## config.mk

```make
export PLATFORM = ihp-sg13g2
export DESIGN_NAME = lab3_serial_sub
export DESIGN_NICKNAME = d
export VERILOG_FILES = /design/src/rtl/lab3_serial_sub.sv
export SDC_FILE = /design/constraint.sdc
export NUM_CORES = 1
export LEC_CHECK = 0
export ABC_AREA = 1
export ABC_CLOCK_PERIOD_IN_PS = 1400
export BUFFER_PORTS_ARGS = -buffer_cell sg13g2_buf_4
export CORE_ASPECT_RATIO = 1.1
export CORE_MARGIN = 18
export CORE_UTILIZATION = 37
export CTS_BUF_LIST = sg13g2_buf_8
export CTS_CLUSTER_SIZE = 4
export DETAILED_ROUTE_END_ITERATION = 10
export GPL_TIMING_DRIVEN = 0
export PLACE_DENSITY_LB_ADDON = 0.05
export SLEW_MARGIN = 5
export SYNTH_ARGS = -nofsm -noshare
export SYNTH_HDL_FRONTEND = slang
export SYNTH_SLANG_ARGS = --single-unit
```

## constraint.sdc

```tcl
create_clock -name clk -period 1.4 [get_ports clk]
set_clock_uncertainty 0.15 [all_clocks]
set_input_delay 0.14 -clock clk [delete_from_list [all_inputs] [get_ports clk]]
set_output_delay 0.14 -clock clk [all_outputs]
set_load 0.005 [all_outputs]
```

## src/rtl/lab3_serial_sub.sv

```systemverilog
//==============================================================================
// Module  : lab3_serial_sub
// Brief   : Nibble-serial wide subtractor, D = X - Y - Bin, with a registered
//           borrow between nibbles and a start/busy/done handshake.
// Revision: 1.0  initial release
//==============================================================================
`default_nettype none

module lab3_serial_sub #(
    parameter int NIB = 4
) (
    input  logic             clk,
    input  logic             rst_n,
    input  logic             start,
    input  logic [4*NIB-1:0] X,
    input  logic [4*NIB-1:0] Y,
    input  logic             Bin,
    output logic             busy,
    output logic             done,
    output logic [4*NIB-1:0] D,
    output logic             Bout
);

    localparam int c_w  = 4 * NIB;
    localparam int c_iw = (NIB > 1) ? $clog2(NIB) : 1;
    localparam logic [c_iw-1:0] c_last = c_iw'(NIB - 1);

    typedef enum logic [1:0] {
        ST_IDLE = 2'd0,
        ST_RUN  = 2'd1,
        ST_DONE = 2'd2
    } state_t;

    state_t            r_state;
    state_t            w_next;
    logic [c_w-1:0]    r_x;
    logic [c_w-1:0]    r_y;
    logic [c_w-1:0]    r_res;
    logic [c_w-1:0]    r_d;
    logic [c_iw-1:0]   r_idx;
    logic              r_b;
    logic              r_bout;

    logic              w_accept;
    logic              w_last;
    logic [c_iw+1:0]   w_base;
    logic [3:0]        w_xn;
    logic [3:0]        w_yn;
    logic [3:0]        w_g;
    logic [3:0]        w_p;
    logic [4:0]        w_b;
    logic [3:0]        w_dn;
    logic [c_w-1:0]    w_res_full;

    assign w_accept = start && ((r_state == ST_IDLE) || (r_state == ST_DONE));
    assign w_last   = (r_idx == c_last);
    assign w_base   = {r_idx, 2'b00};
    assign w_xn     = r_x[w_base +: 4];
    assign w_yn     = r_y[w_base +: 4];

    // Borrow-lookahead slice: every internal borrow is a flat function of b0.
    assign w_g  = ~w_xn & w_yn;
    assign w_p  = ~(w_xn ^ w_yn);
    assign w_b[0] = r_b;
    assign w_b[1] = w_g[0] | (w_p[0] & r_b);
    assign w_b[2] = w_g[1] | (w_p[1] & w_g[0]) | (w_p[1] & w_p[0] & r_b);
    assign w_b[3] = w_g[2] | (w_p[2] & w_g[1]) | (w_p[2] & w_p[1] & w_g[0])
                  | (w_p[2] & w_p[1] & w_p[0] & r_b);
    assign w_b[4] = w_g[3] | (w_p[3] & w_g[2]) | (w_p[3] & w_p[2] & w_g[1])
                  | (w_p[3] & w_p[2] & w_p[1] & w_g[0])
                  | (w_p[3] & w_p[2] & w_p[1] & w_p[0] & r_b);
    assign w_dn = w_xn ^ w_yn ^ w_b[3:0];

    always_comb begin
        w_res_full = r_res;
        w_res_full[w_base +: 4] = w_dn;
    end

    always_ff @(posedge clk or negedge rst_n) begin
        if (!rst_n) begin
            r_state <= ST_IDLE;
        end else begin
            r_state <= w_next;
        end
    end

    always_comb begin
        w_next = r_state;
        case (r_state)
            ST_IDLE: if (start) w_next = ST_RUN;
            ST_RUN:  if (w_last) w_next = ST_DONE;
            ST_DONE: w_next = start ? ST_RUN : ST_IDLE;
            default: w_next = ST_IDLE;
        endcase
    end

    // Outputs D/Bout only move on the final nibble so they hold across IDLE and RUN.
    always_ff @(posedge clk or negedge rst_n) begin
        if (!rst_n) begin
            r_x    <= '0;
            r_y    <= '0;
            r_res  <= '0;
            r_d    <= '0;
            r_idx  <= '0;
            r_b    <= 1'b0;
            r_bout <= 1'b0;
        end else if (w_accept) begin
            r_x   <= X;
            r_y   <= Y;
            r_b   <= Bin;
            r_idx <= '0;
            r_res <= '0;
        end else if (r_state == ST_RUN) begin
            r_res <= w_res_full;
            r_b   <= w_b[4];
            if (w_last) begin
                r_d    <= w_res_full;
                r_bout <= w_b[4];
            end else begin
                r_idx <= r_idx + c_iw'(1);
            end
        end
    end

    assign busy = (r_state == ST_RUN);
    assign done = (r_state == ST_DONE);
    assign D    = r_d;
    assign Bout = r_bout;

endmodule

`default_nettype wire

```

==> results of run 1 <==
critical path, stage by stage, from the launching register on:
cell and delay, ns:
sg13g2_dfrbpq_2 0.25, sg13g2_buf_8 0.10, sg13g2_buf_8 0.08, sg13g2_nand2_1 0.05, sg13g2_nand2_1 0.06, sg13g2_nand2_2 0.05, sg13g2_nand2_2 0.05, sg13g2_nor2_2 0.04
sg13g2_o21ai_1 0.15, sg13g2_nand2_2 0.08, sg13g2_nand2_2 0.05, sg13g2_xor2_1 0.18, sg13g2_buf_1 0.12, sg13g2_a21oi_2 0.07, sg13g2_mux2_1 0.12
layer usage:
layer   GRT usage [%]  vias to the layer above
Metal1              -                     1400
Metal2          15.99                     1126
Metal3          10.17                       44
Metal4              0                        0
Metal5              0                        -
sequential cells by signal, indices dropped and copies added, names as in the netlist:
name,count
D,16
r_x,16
r_y,16
r_res,12
r_idx,2
r_state,2
Bout,1
r_b,1
timing repair:
action                                 in CTS  in global routing
pin swaps                                  23                 22
setup endpoints to repair                  38                 36
hold buffers                               33                  0
gates resized for setup                    26                 19
setup buffers                              21                  9
endpoints found under the hold margin      33                  0
placed cells by master (no fill, tap or decap), types with 4 or more instances in the layout:
cell type,netlist,routed
sg13g2_mux2_1,30,30
sg13g2_buf_1,6,44
sg13g2_nor2_1,13,11
sg13g2_dfrbpq_1,66,64
sg13g2_nand2_1,48,32
sg13g2_buf_4,0,56
sg13g2_buf_2,0,7
sg13g2_nand2_2,8,24
sg13g2_nor2_2,8,10
sg13g2_a22oi_1,5,5
sg13g2_buf_8,3,23
sg13g2_nand2b_1,4,4
sg13g2_o21ai_1,36,36
sg13g2_a21oi_1,16,14
sg13g2_dlygate4sd3_1,0,33
sg13g2_inv_2,4,4
sg13g2_inv_1,29,43
sg13g2_nand3_1,12,12
stage by stage:
stage,TNS (ns),cell area (sq um),cells
finish,-5.282,7969,476
global route,-8.455,7969,476
CTS,-5.089,7925,470
detailed placement,-20.67,6639,386
global placement,-4.547,6472,363
floorplan,-0.3232,5688,309
layout make-up:
| cell class | instances | area (sq um) |
|---|---|---|
| repair buffers | 138 | 1807 |
| flip-flops and latches | 66 | 3237 |
| multi-input cells | 195 | 2096 |
| clock inverters | 14 | 76.20 |
| plain buffers | 9 | 114.3 |
| fillers | 875 | 7145 |
| inverters | 37 | 237.7 |
| clock buffers | 17 | 401.0 |
worst paths after layout:
path                       startpoint         to  slack, ns  cells after the start
min reg2reg                      D[0]       D[0]       0.14                      2
min in group clk                start   r_idx[1]       0.12                      4
min                             rst_n   r_res[1]        0.1                      2
max reg2reg                  r_idx[0]       D[2]      -0.32                     14
max                          r_idx[0]       D[2]      -0.32                     14
max in group asynchronous       rst_n  r_res[11]       0.37                      4
cell families (layout without fill, tap and decap cells):
family | Yosys count | count (layout) | synth area share, %
compound gates | 58 | 58 | 9.515
xor+xnor | 4 | 4 | 1.022
buf+inv | 48 | 215 | 7.793
flops | 66 | 66 | 56.92
mux | 30 | 30 | 9.582
simple gates | 103 | 103 | 15.17
==> impl_metrics.xml, run 1 <==
<?xml version="1.0" encoding="UTF-8"?>
<metrics>
  <group name="floorplan">
    <metric name="tap-cell-count" unit="">0</metric>
    <metric name="effective_utilization_at_floorplan" unit="%">37.59</metric>
    <metric name="die_area" unit="sq mm">0.02558</metric>
    <metric name="horiz_die_dim" unit="microns">154.1</metric>
    <metric name="floorplan.die.height" unit="microns">166.0</metric>
    <metric name="floorplan.rows" unit="">34</metric>
    <metric name="core_area" unit="sq mm">0.01511</metric>
    <metric name="boundaryPins" unit="">55</metric>
  </group>
  <group name="place">
    <metric name="detailed_place_hpwl" unit="microns">8313</metric>
    <metric name="gp_routability_congestion" unit="">0.4719</metric>
    <metric name="place_ws" unit="ns">-0.8071</metric>
    <metric name="port_buffers" unit="">54</metric>
  </group>
  <group name="drt">
    <metric name="route.vias.total" unit="">2570</metric>
    <metric name="wl_per_cell" unit="microns">24.13</metric>
    <metric name="first_iter_violations" unit="">133</metric>
    <metric name="detail_route.wirelength.metal2" unit="microns">6250</metric>
    <metric name="top_layer_used" unit="">Metal4</metric>
    <metric name="drtAntennaViolNets" unit="">0</metric>
    <metric name="route.detailed.drc" unit="">0</metric>
    <metric name="routed_wirelength" unit="microns">11490</metric>
    <metric name="dr_wl_metal4" unit="microns">223</metric>
    <metric name="detailroute.wirelength.metal3" unit="microns">5011</metric>
    <metric name="drt_pre_antenna_iters" unit="">4</metric>
    <metric name="route.detailed.vias_per_inst" unit="">5.399</metric>
  </group>
  <group name="logic_synthesis">
    <metric name="synthesis.nets" unit="">345</metric>
    <metric name="synth_warnings" unit="">1</metric>
    <metric name="yosys.cell_count.top_type" unit="">sg13g2_dfrbpq_1</metric>
    <metric name="biggest_area_contributors_in_the_synthesized_netlist" unit="">sg13g2_dfrbpq_1, sg13g2_mux2_1, sg13g2_nand2_1</metric>
    <metric name="netlist_instances" unit="">309</metric>
    <metric name="most_instantiated_cells_after_synthesis" unit="">sg13g2_dfrbpq_1, sg13g2_nand2_1, sg13g2_o21ai_1</metric>
    <metric name="synth.yosys.seq_area_share" unit="%">56.92</metric>
    <metric name="synthDistinctLibCells" unit="">27</metric>
    <metric name="post-synth-top-area-fraction" unit="%">56.92</metric>
    <metric name="synth_top_area_cell" unit="">sg13g2_dfrbpq_1</metric>
    <metric name="mean_area_per_synthesized_cell" unit="sq um">18.38</metric>
    <metric name="synth-main-ff-cell" unit="">sg13g2_dfrbpq_1</metric>
    <metric name="syn-cell-area" unit="sq mm">0.005681</metric>
    <metric name="ys_ff_latch" unit="">66</metric>
  </group>
  <group name="sta">
    <metric name="maxClockFrequency" unit="MHz">582.9</metric>
    <metric name="fanout_violations" unit="">1</metric>
    <metric name="max_slew.worst_pin.slew" unit="ns">0.2594</metric>
    <metric name="crit_share_post_route" unit="%">122.5</metric>
    <metric name="setup_viol_count_final" unit="">27</metric>
    <metric name="hold_viol_final" unit="">0</metric>
    <metric name="max_slew_violation_count" unit="">0</metric>
    <metric name="timing.slew.headroom" unit="%">89.66</metric>
    <metric name="final.min_clock_period" unit="ns">1.715</metric>
    <metric name="whs" unit="ns">0.09986</metric>
    <metric name="final_critical_path_setup_slack" unit="ns">-0.3154</metric>
    <metric name="setup_repair_after_global_routing_missed_its_margin" unit="">true</metric>
  </group>
  <group name="cells_and_area">
    <metric name="n_diodes" unit="">0</metric>
    <metric name="flow.area_growth_from_synthesis" unit="%">40.27</metric>
    <metric name="finished_core_util" unit="%">52.73</metric>
    <metric name="drive_above_1_share" unit="%">28.36</metric>
    <metric name="layout.nets" unit="">500</metric>
  </group>
  <group name="global_routing">
    <metric name="antenna_found_initial" unit="">0</metric>
    <metric name="grt_remaining_overflow" unit="">0</metric>
    <metric name="grt_pass1_vias" unit="">2712</metric>
    <metric name="grt.total_usage" unit="%">6.382</metric>
    <metric name="pin_count_of_the_biggest_net_entering_global_routing" unit="">17</metric>
    <metric name="grt_pass1_wl" unit="microns">17930</metric>
  </group>
  <group name="cts">
    <metric name="cts_htree_levels" unit="">4</metric>
    <metric name="clock_tree.buffer_depth" unit="">2</metric>
    <metric name="worstSkewPairLatency" unit="ns">0.22</metric>
    <metric name="sink_count_of_the_clock_tree" unit="">66</metric>
    <metric name="clk_root_buffer_cell" unit="">sg13g2_buf_8</metric>
    <metric name="cts_tree" unit="">done</metric>
    <metric name="total_clock_buffers_created_by_cts" unit="">17</metric>
    <metric name="worst_setup_hold_path_clk_slew" unit="ns">0.03</metric>
  </group>
  <group name="outcome">
    <metric name="run_status" unit="">finished, violations left</metric>
    <metric name="failing_checks" unit="">max-fanout violations, negative setup slack</metric>
  </group>
  <group name="critical_path">
    <metric name="worst-setup-path-type" unit="">flip-flop to flip-flop</metric>
    <metric name="startpoint_type" unit="">flip-flop</metric>
    <metric name="crit_arrival" unit="ns">1.67</metric>
    <metric name="critical_path.max_fanout" unit="">8</metric>
    <metric name="cp-end-kind" unit="">flip-flop</metric>
    <metric name="cp_data_required_time" unit="ns">1.36</metric>
  </group>
  <group name="flow_run">
    <metric name="drv_cap" unit="">0</metric>
  </group>
  <group name="hold_path">
    <metric name="hold_class" unit="">input port to async pin</metric>
  </group>
</metrics>
Power of run 1 is left out: the tool's default activity adds up to more than one toggle a clock period on the data nets, which glitch-free logic cannot reach.
==> run 2: changes to the inputs <==
--- a/config.mk
+++ b/config.mk
@@ -9,7 +9,7 @@
 export ABC_CLOCK_PERIOD_IN_PS = 1400
 export BUFFER_PORTS_ARGS = -buffer_cell sg13g2_buf_4
 export CORE_ASPECT_RATIO = 1.1
-export CORE_MARGIN = 18
+export CORE_MARGIN = 35
 export CORE_UTILIZATION = 37
 export CTS_BUF_LIST = sg13g2_buf_8
 export CTS_CLUSTER_SIZE = 4
==> impl_metrics.xml, run 2 (synthesis gave the netlist of run 1 again) <==
<?xml version="1.0" encoding="UTF-8"?>
<metrics>
  <group name="place">
    <metric name="gp_routability_congestion" unit="">0.4988</metric>
    <metric name="port_buffers" unit="">54</metric>
    <metric name="detailed_place_hpwl" unit="microns">9624</metric>
    <metric name="place_ws" unit="ns">-0.8049</metric>
  </group>
  <group name="critical_path">
    <metric name="cp_data_required_time" unit="ns">1.36</metric>
    <metric name="cp-end-kind" unit="">flip-flop</metric>
    <metric name="critical_path.top_delay_family" unit="">simple AND/OR/NAND/NOR gates</metric>
    <metric name="worst_r2r_startpoint" unit="">r_idx[0]</metric>
    <metric name="critical_path.max_fanout" unit="">6</metric>
    <metric name="worst_setup_slack_for_register_to_register_paths" unit="ns">-0.29</metric>
    <metric name="crit_arrival" unit="ns">1.65</metric>
    <metric name="startpoint_type" unit="">flip-flop</metric>
    <metric name="timing.critical_path.buf_inv" unit="">3</metric>
    <metric name="crit_path_frequent_cell" unit="">sg13g2_nand2_2</metric>
    <metric name="worst-setup-path-type" unit="">flip-flop to flip-flop</metric>
    <metric name="timing.critical_path.depth" unit="">13</metric>
    <metric name="reg2regPathDepth" unit="">13</metric>
    <metric name="timing.critical_path.slowest_cell_delay" unit="ns">0.23</metric>
    <metric name="critical_path.startpoint" unit="">r_idx[0]</metric>
    <metric name="critical_path.slowest_cell" unit="">sg13g2_dfrbpq_2</metric>
    <metric name="crit_chain" unit="">buf_8 -&gt; buf_16 -&gt; nor3_1 -&gt; nor2_1 -&gt; nand2_2 -&gt; nor2_2 -&gt; o21ai_1 -&gt; nand2_2 -&gt; nand2_2 -&gt; xor2_1 -&gt; buf_1 -&gt; a21oi_2 -&gt; mux2_1</metric>
    <metric name="rr_endpoint" unit="">D[6]</metric>
    <metric name="setup.worst_path.end" unit="">D[6]</metric>
  </group>
  <group name="sta">
    <metric name="maxClockFrequency" unit="MHz">591.1</metric>
    <metric name="max_slew.worst_pin.slew" unit="ns">0.2913</metric>
    <metric name="hold_viol_final" unit="">0</metric>
    <metric name="timing.slew.headroom" unit="%">88.38</metric>
    <metric name="setup_repair_after_global_routing_missed_its_margin" unit="">true</metric>
    <metric name="setup_viol_count_final" unit="">26</metric>
    <metric name="final_critical_path_setup_slack" unit="ns">-0.2917</metric>
    <metric name="final.min_clock_period" unit="ns">1.692</metric>
    <metric name="fanout_violations" unit="">1</metric>
    <metric name="crit_share_post_route" unit="%">120.8</metric>
    <metric name="max_slew_violation_count" unit="">0</metric>
  </group>
  <group name="cells_and_area">
    <metric name="layout.nets" unit="">511</metric>
    <metric name="flow.area_growth_from_synthesis" unit="%">41.90</metric>
    <metric name="final_common_cell" unit="">sg13g2_dfrbpq_1</metric>
    <metric name="n_diodes" unit="">0</metric>
    <metric name="layout_common_cells" unit="">sg13g2_dfrbpq_1, sg13g2_buf_4, sg13g2_buf_1</metric>
    <metric name="multi_input_area" unit="sq mm">0.002081</metric>
    <metric name="seqCellArea" unit="sq mm">0.003237</metric>
    <metric name="fill_cells" unit="">792</metric>
    <metric name="drive_above_1_share" unit="%">27.52</metric>
  </group>
  <group name="floorplan">
    <metric name="floorplan.die.height" unit="microns">200.0</metric>
    <metric name="core_area" unit="sq mm">0.01473</metric>
    <metric name="horiz_die_dim" unit="microns">188.1</metric>
    <metric name="tap-cell-count" unit="">0</metric>
    <metric name="floorplan.rows" unit="">33</metric>
    <metric name="boundaryPins" unit="">55</metric>
    <metric name="die_area" unit="sq mm">0.03762</metric>
    <metric name="effective_utilization_at_floorplan" unit="%">38.57</metric>
  </group>
  <group name="drt">
    <metric name="routed_wirelength" unit="microns">12570</metric>
    <metric name="first_iter_violations" unit="">92</metric>
    <metric name="drtAntennaViolNets" unit="">0</metric>
    <metric name="route.detailed.drc" unit="">0</metric>
    <metric name="wl_per_cell" unit="microns">25.82</metric>
    <metric name="route.vias.total" unit="">2600</metric>
    <metric name="drt_pre_antenna_iters" unit="">4</metric>
    <metric name="route.detailed.vias_per_inst" unit="">5.339</metric>
  </group>
  <group name="hold_path">
    <metric name="hold_class" unit="">input port to async pin</metric>
  </group>
  <group name="cts">
    <metric name="clock_tree.buffer_depth" unit="">2</metric>
    <metric name="worstSkewPairLatency" unit="ns">0.23</metric>
    <metric name="cts_tree" unit="">done</metric>
    <metric name="sink_count_of_the_clock_tree" unit="">66</metric>
    <metric name="worst_setup_hold_path_clk_slew" unit="ns">0.03</metric>
    <metric name="clk_root_buffer_cell" unit="">sg13g2_buf_8</metric>
    <metric name="cts_htree_levels" unit="">4</metric>
    <metric name="total_clock_buffers_created_by_cts" unit="">17</metric>
  </group>
  <group name="global_routing">
    <metric name="antenna_found_initial" unit="">0</metric>
    <metric name="grt.total_usage" unit="%">4.682</metric>
    <metric name="pin_count_of_the_biggest_net_entering_global_routing" unit="">17</metric>
    <metric name="grt_pass1_vias" unit="">2858</metric>
    <metric name="grt_pass1_wl" unit="microns">19360</metric>
    <metric name="grt_remaining_overflow" unit="">0</metric>
  </group>
  <group name="outcome">
    <metric name="failing_checks" unit="">max-fanout violations, negative setup slack</metric>
    <metric name="run_status" unit="">finished, violations left</metric>
  </group>
  <group name="flow_run">
    <metric name="drv_cap" unit="">0</metric>
  </group>
</metrics>
[run 2: worst register-to-register path, stage by stage (launching register included)]
cell and delay [ns]:
sg13g2_dfrbpq_2 0.23, sg13g2_buf_8 0.10, sg13g2_buf_16 0.07, sg13g2_nor3_1 0.09, sg13g2_nor2_1 0.06, sg13g2_nand2_2 0.05, sg13g2_nor2_2 0.04, sg13g2_o21ai_1 0.15
sg13g2_nand2_2 0.08, sg13g2_nand2_2 0.05, sg13g2_xor2_1 0.18, sg13g2_buf_1 0.12, sg13g2_a21oi_2 0.06, sg13g2_mux2_1 0.12
[run 2: through the flow]
| stage | util, % | hold WS [ns] | setup TNS, ns | area (sq um) | std cells |
|---|---|---|---|---|---|
| after floorplan | - | 0.08701 | -0.3232 | 5688 | 309 |
| after global placement | 43.94 | 0.1321 | -4.803 | 6472 | 363 |
| after detailed placement | 45.12 | 0.1337 | -19.69 | 6646 | 387 |
| after CTS | 54.29 | 0.1011 | -5.745 | 7996 | 478 |
| after global routing | 54.73 | 0.09588 | -7.504 | 8061 | 487 |
| final | 54.73 | 0.1023 | -4.487 | 8061 | 487 |
[run 2: cell type report]
| type | instances | area share, % |
|---|---|---|
| flip-flops and latches | 66 | 40.15 |
| repair buffers | 149 | 23.66 |
| multi-input cells | 195 | 25.82 |
| inverters | 37 | 3.038 |
| clock buffers | 17 | 4.974 |
| plain buffers | 9 | 1.418 |
| clock inverters | 14 | 0.9453 |
[run 2: worst min-delay path by stage]
stage	slack [ns]	startpoint	end	cells past startpoint
floorplan	0.09	rst_n	Bout	0
global route	0.1	rst_n	r_res[10]	2
global placement	0.13	D[9]	D[9]	2
CTS	0.10	rst_n	r_res[10]	2
finish	0.10	rst_n	r_res[10]	2
detailed placement	0.13	D[1]	D[1]	2
[run 2: timing repair]
action	CTS	global route
endpoints found under the hold margin	33	0
setup buffers	29	17
gates resized for setup	28	21
pin swaps	20	23
setup endpoints to repair	36	34
hold buffers	33	0
[run 2: layer usage]
metal	GRT usage (%)	wire length [microns]	part of all wire, %
Metal3	8.053	5927	47
Metal4	0	150	1.2
Metal5	0	0	0
Metal2	11.00	6496	52
Power of run 2 is left out for the same reason.
==> run 3: changes to the inputs <==
--- a/config.mk
+++ b/config.mk
@@ -15,7 +15,6 @@
 export CTS_CLUSTER_SIZE = 4
 export DETAILED_ROUTE_END_ITERATION = 10
 export GPL_TIMING_DRIVEN = 0
-export PLACE_DENSITY_LB_ADDON = 0.05
 export SLEW_MARGIN = 5
 export SYNTH_ARGS = -nofsm -noshare
 export SYNTH_HDL_FRONTEND = slang
==> impl_metrics.xml, run 3 (synthesis gave the netlist of run 1 again) <==
<?xml version="1.0" encoding="UTF-8"?>
<metrics>
  <group name="cts">
    <metric name="total_clock_buffers_created_by_cts" unit="">17</metric>
    <metric name="cts_htree_levels" unit="">4</metric>
    <metric name="worstSkewPairLatency" unit="ns">0.23</metric>
    <metric name="clk_root_buffer_cell" unit="">sg13g2_buf_8</metric>
    <metric name="sink_count_of_the_clock_tree" unit="">66</metric>
    <metric name="clock_tree.buffer_depth" unit="">2</metric>
    <metric name="worst_setup_hold_path_clk_slew" unit="ns">0.03</metric>
    <metric name="cts_tree" unit="">done</metric>
  </group>
  <group name="global_routing">
    <metric name="grt.total_usage" unit="%">4.575</metric>
    <metric name="antenna_found_initial" unit="">0</metric>
    <metric name="grt_pass1_wl" unit="microns">19160</metric>
    <metric name="grt_remaining_overflow" unit="">0</metric>
    <metric name="grt_pass1_vias" unit="">2887</metric>
    <metric name="pin_count_of_the_biggest_net_entering_global_routing" unit="">17</metric>
  </group>
  <group name="sta">
    <metric name="final_critical_path_setup_slack" unit="ns">-0.2282</metric>
    <metric name="timing.slew.headroom" unit="%">89.34</metric>
    <metric name="setup_repair_after_global_routing_missed_its_margin" unit="">true</metric>
    <metric name="setup_viol_count_final" unit="">26</metric>
    <metric name="final.min_clock_period" unit="ns">1.628</metric>
    <metric name="crit_share_post_route" unit="%">116.3</metric>
    <metric name="max_slew.worst_pin.slew" unit="ns">0.2672</metric>
    <metric name="fanout_violations" unit="">1</metric>
    <metric name="max_slew_violation_count" unit="">0</metric>
    <metric name="maxClockFrequency" unit="MHz">614.2</metric>
    <metric name="hold_viol_final" unit="">0</metric>
    <metric name="tns" unit="ns">-3.303</metric>
  </group>
  <group name="drt">
    <metric name="route.detailed.drc" unit="">0</metric>
    <metric name="route.vias.total" unit="">2590</metric>
    <metric name="wl_per_cell" unit="microns">26.50</metric>
    <metric name="drtAntennaViolNets" unit="">0</metric>
    <metric name="routed_wirelength" unit="microns">12590</metric>
    <metric name="drt_pre_antenna_iters" unit="">4</metric>
    <metric name="route.detailed.vias_per_inst" unit="">5.453</metric>
    <metric name="first_iter_violations" unit="">121</metric>
  </group>
  <group name="floorplan">
    <metric name="core_area" unit="sq mm">0.01473</metric>
    <metric name="horiz_die_dim" unit="microns">188.1</metric>
    <metric name="tap-cell-count" unit="">0</metric>
    <metric name="floorplan.die.height" unit="microns">200.0</metric>
    <metric name="die_area" unit="sq mm">0.03762</metric>
    <metric name="effective_utilization_at_floorplan" unit="%">38.57</metric>
    <metric name="floorplan.rows" unit="">33</metric>
    <metric name="boundaryPins" unit="">55</metric>
  </group>
  <group name="critical_path">
    <metric name="setup.worst_path.end" unit="">r_res[10]</metric>
    <metric name="critical_path.startpoint" unit="">r_idx[1]</metric>
    <metric name="crit_arrival" unit="ns">1.58</metric>
    <metric name="critical_path.max_fanout" unit="">6</metric>
    <metric name="cp_data_required_time" unit="ns">1.35</metric>
    <metric name="worst_r2r_startpoint" unit="">r_idx[1]</metric>
    <metric name="cp-end-kind" unit="">flip-flop</metric>
    <metric name="startpoint_type" unit="">flip-flop</metric>
    <metric name="worst-setup-path-type" unit="">flip-flop to flip-flop</metric>
    <metric name="worst_setup_slack_for_register_to_register_paths" unit="ns">-0.23</metric>
    <metric name="rr_endpoint" unit="">r_res[10]</metric>
    <metric name="reg2regPathDepth" unit="">14</metric>
  </group>
  <group name="cells_and_area">
    <metric name="finished_core_util" unit="%">54.23</metric>
    <metric name="final_common_cell" unit="">sg13g2_dfrbpq_1</metric>
    <metric name="fill_cells" unit="">827</metric>
    <metric name="layout.nets" unit="">499</metric>
    <metric name="n_diodes" unit="">0</metric>
    <metric name="layout_common_cells" unit="">sg13g2_dfrbpq_1, sg13g2_buf_4, sg13g2_inv_1</metric>
    <metric name="flow.area_growth_from_synthesis" unit="%">40.59</metric>
    <metric name="finish.instance_area" unit="sq mm">0.007987</metric>
    <metric name="drive_above_1_share" unit="%">29.05</metric>
  </group>
  <group name="outcome">
    <metric name="failing_checks" unit="">max-fanout violations, negative setup slack</metric>
    <metric name="run_status" unit="">finished, violations left</metric>
  </group>
  <group name="place">
    <metric name="postPlaceCellArea" unit="sq mm">0.006639</metric>
    <metric name="port_buffers" unit="">54</metric>
    <metric name="gp_routability_congestion" unit="">0.4968</metric>
    <metric name="detailed_place_hpwl" unit="microns">9505</metric>
  </group>
  <group name="hold_path">
    <metric name="hold_class" unit="">input port to flip-flop</metric>
    <metric name="min-delay-start" unit="">start</metric>
  </group>
  <group name="flow_run">
    <metric name="drv_cap" unit="">0</metric>
  </group>
</metrics>
run 3: changes by cell type in the layout (fill, tap and decap cells not counted):
cell	delta
sg13g2_nor3_2	+1
sg13g2_nand2_2	+3
sg13g2_inv_8	+1
sg13g2_nor3_1	-1
sg13g2_nand2_1	-3
sg13g2_inv_4	-1
sg13g2_buf_8	-1
sg13g2_nor2_2	+1
sg13g2_buf_1	-11
sg13g2_nor2_1	-1
run 3: worst max-delay path: stages, from the launching register on:
cell and delay (ns):
sg13g2_dfrbpq_2 0.25, sg13g2_nor2_2 0.07, sg13g2_buf_8 0.09, sg13g2_nand2_2 0.03
sg13g2_nand2_2 0.05, sg13g2_nor2_2 0.08, sg13g2_nor2_2 0.04, sg13g2_o21ai_1 0.15
sg13g2_nand2_2 0.08, sg13g2_nand2_2 0.04, sg13g2_xor2_1 0.10, sg13g2_buf_2 0.11
sg13g2_inv_2 0.04, sg13g2_o21ai_1 0.14, sg13g2_o21ai_1 0.07
run 3: worst min-delay path by stage:
stage               cells after the start  slack [ns]        to
CTS                                     4         0.1  r_idx[1]
detailed placement                      2        0.13      D[1]
global placement                        2        0.13      D[0]
floorplan                               0        0.09      Bout
global route                            4        0.12  r_idx[1]
finish                                  4        0.10  r_idx[1]
run 3: stage by stage:
| step | hold WS (ns) | worst slack (ns) | cells |
|---|---|---|---|
| floorplan | 0.08701 | -0.06282 | 309 |
| global placement | 0.1313 | -0.2594 | 363 |
| detailed placement | 0.1348 | -0.6975 | 386 |
| CTS | 0.09807 | -0.2520 | 471 |
| global route | 0.1153 | -0.3413 | 475 |
| finish | 0.1040 | -0.2282 | 475 |
run 3: timing repair:
| action | CTS | global route |
|---|---|---|
| gates resized for setup | 31 | 22 |
| setup endpoints to repair | 36 | 35 |
| hold endpoints to repair | 33 | 0 |
| setup buffers | 22 | 12 |
| hold buffers | 33 | 0 |
| pin swaps | 23 | 22 |
run 3: final cells by class:
| cell class | instances | area [sq um] | share of cell area, % |
|---|---|---|---|
| Buffer | 9 | 114.3 | 1.431 |
| Clock buffer | 17 | 401.0 | 5.020 |
| Clock inverter | 14 | 76.20 | 0.9541 |
| Inverter | 37 | 252.2 | 3.158 |
| Multi-Input combinational cell | 195 | 2103 | 26.33 |
| Sequential cell | 66 | 3237 | 40.53 |
| Timing Repair Buffer | 137 | 1804 | 22.58 |
run 3: routing by layer:
| layer | vias up | global-route usage [%] | routed length, microns | part of all wire, % |
|---|---|---|---|---|
| Metal4 | 0 | 0.07027 | 195 | 1.5 |
| Metal1 | 1398 | - | - | - |
| Metal3 | 34 | 7.609 | 5715 | 45 |
| Metal2 | 1158 | 11.01 | 6676 | 53 |
| Metal5 | - | 0 | 0 | 0 |
Power of run 3 is left out for the same reason.
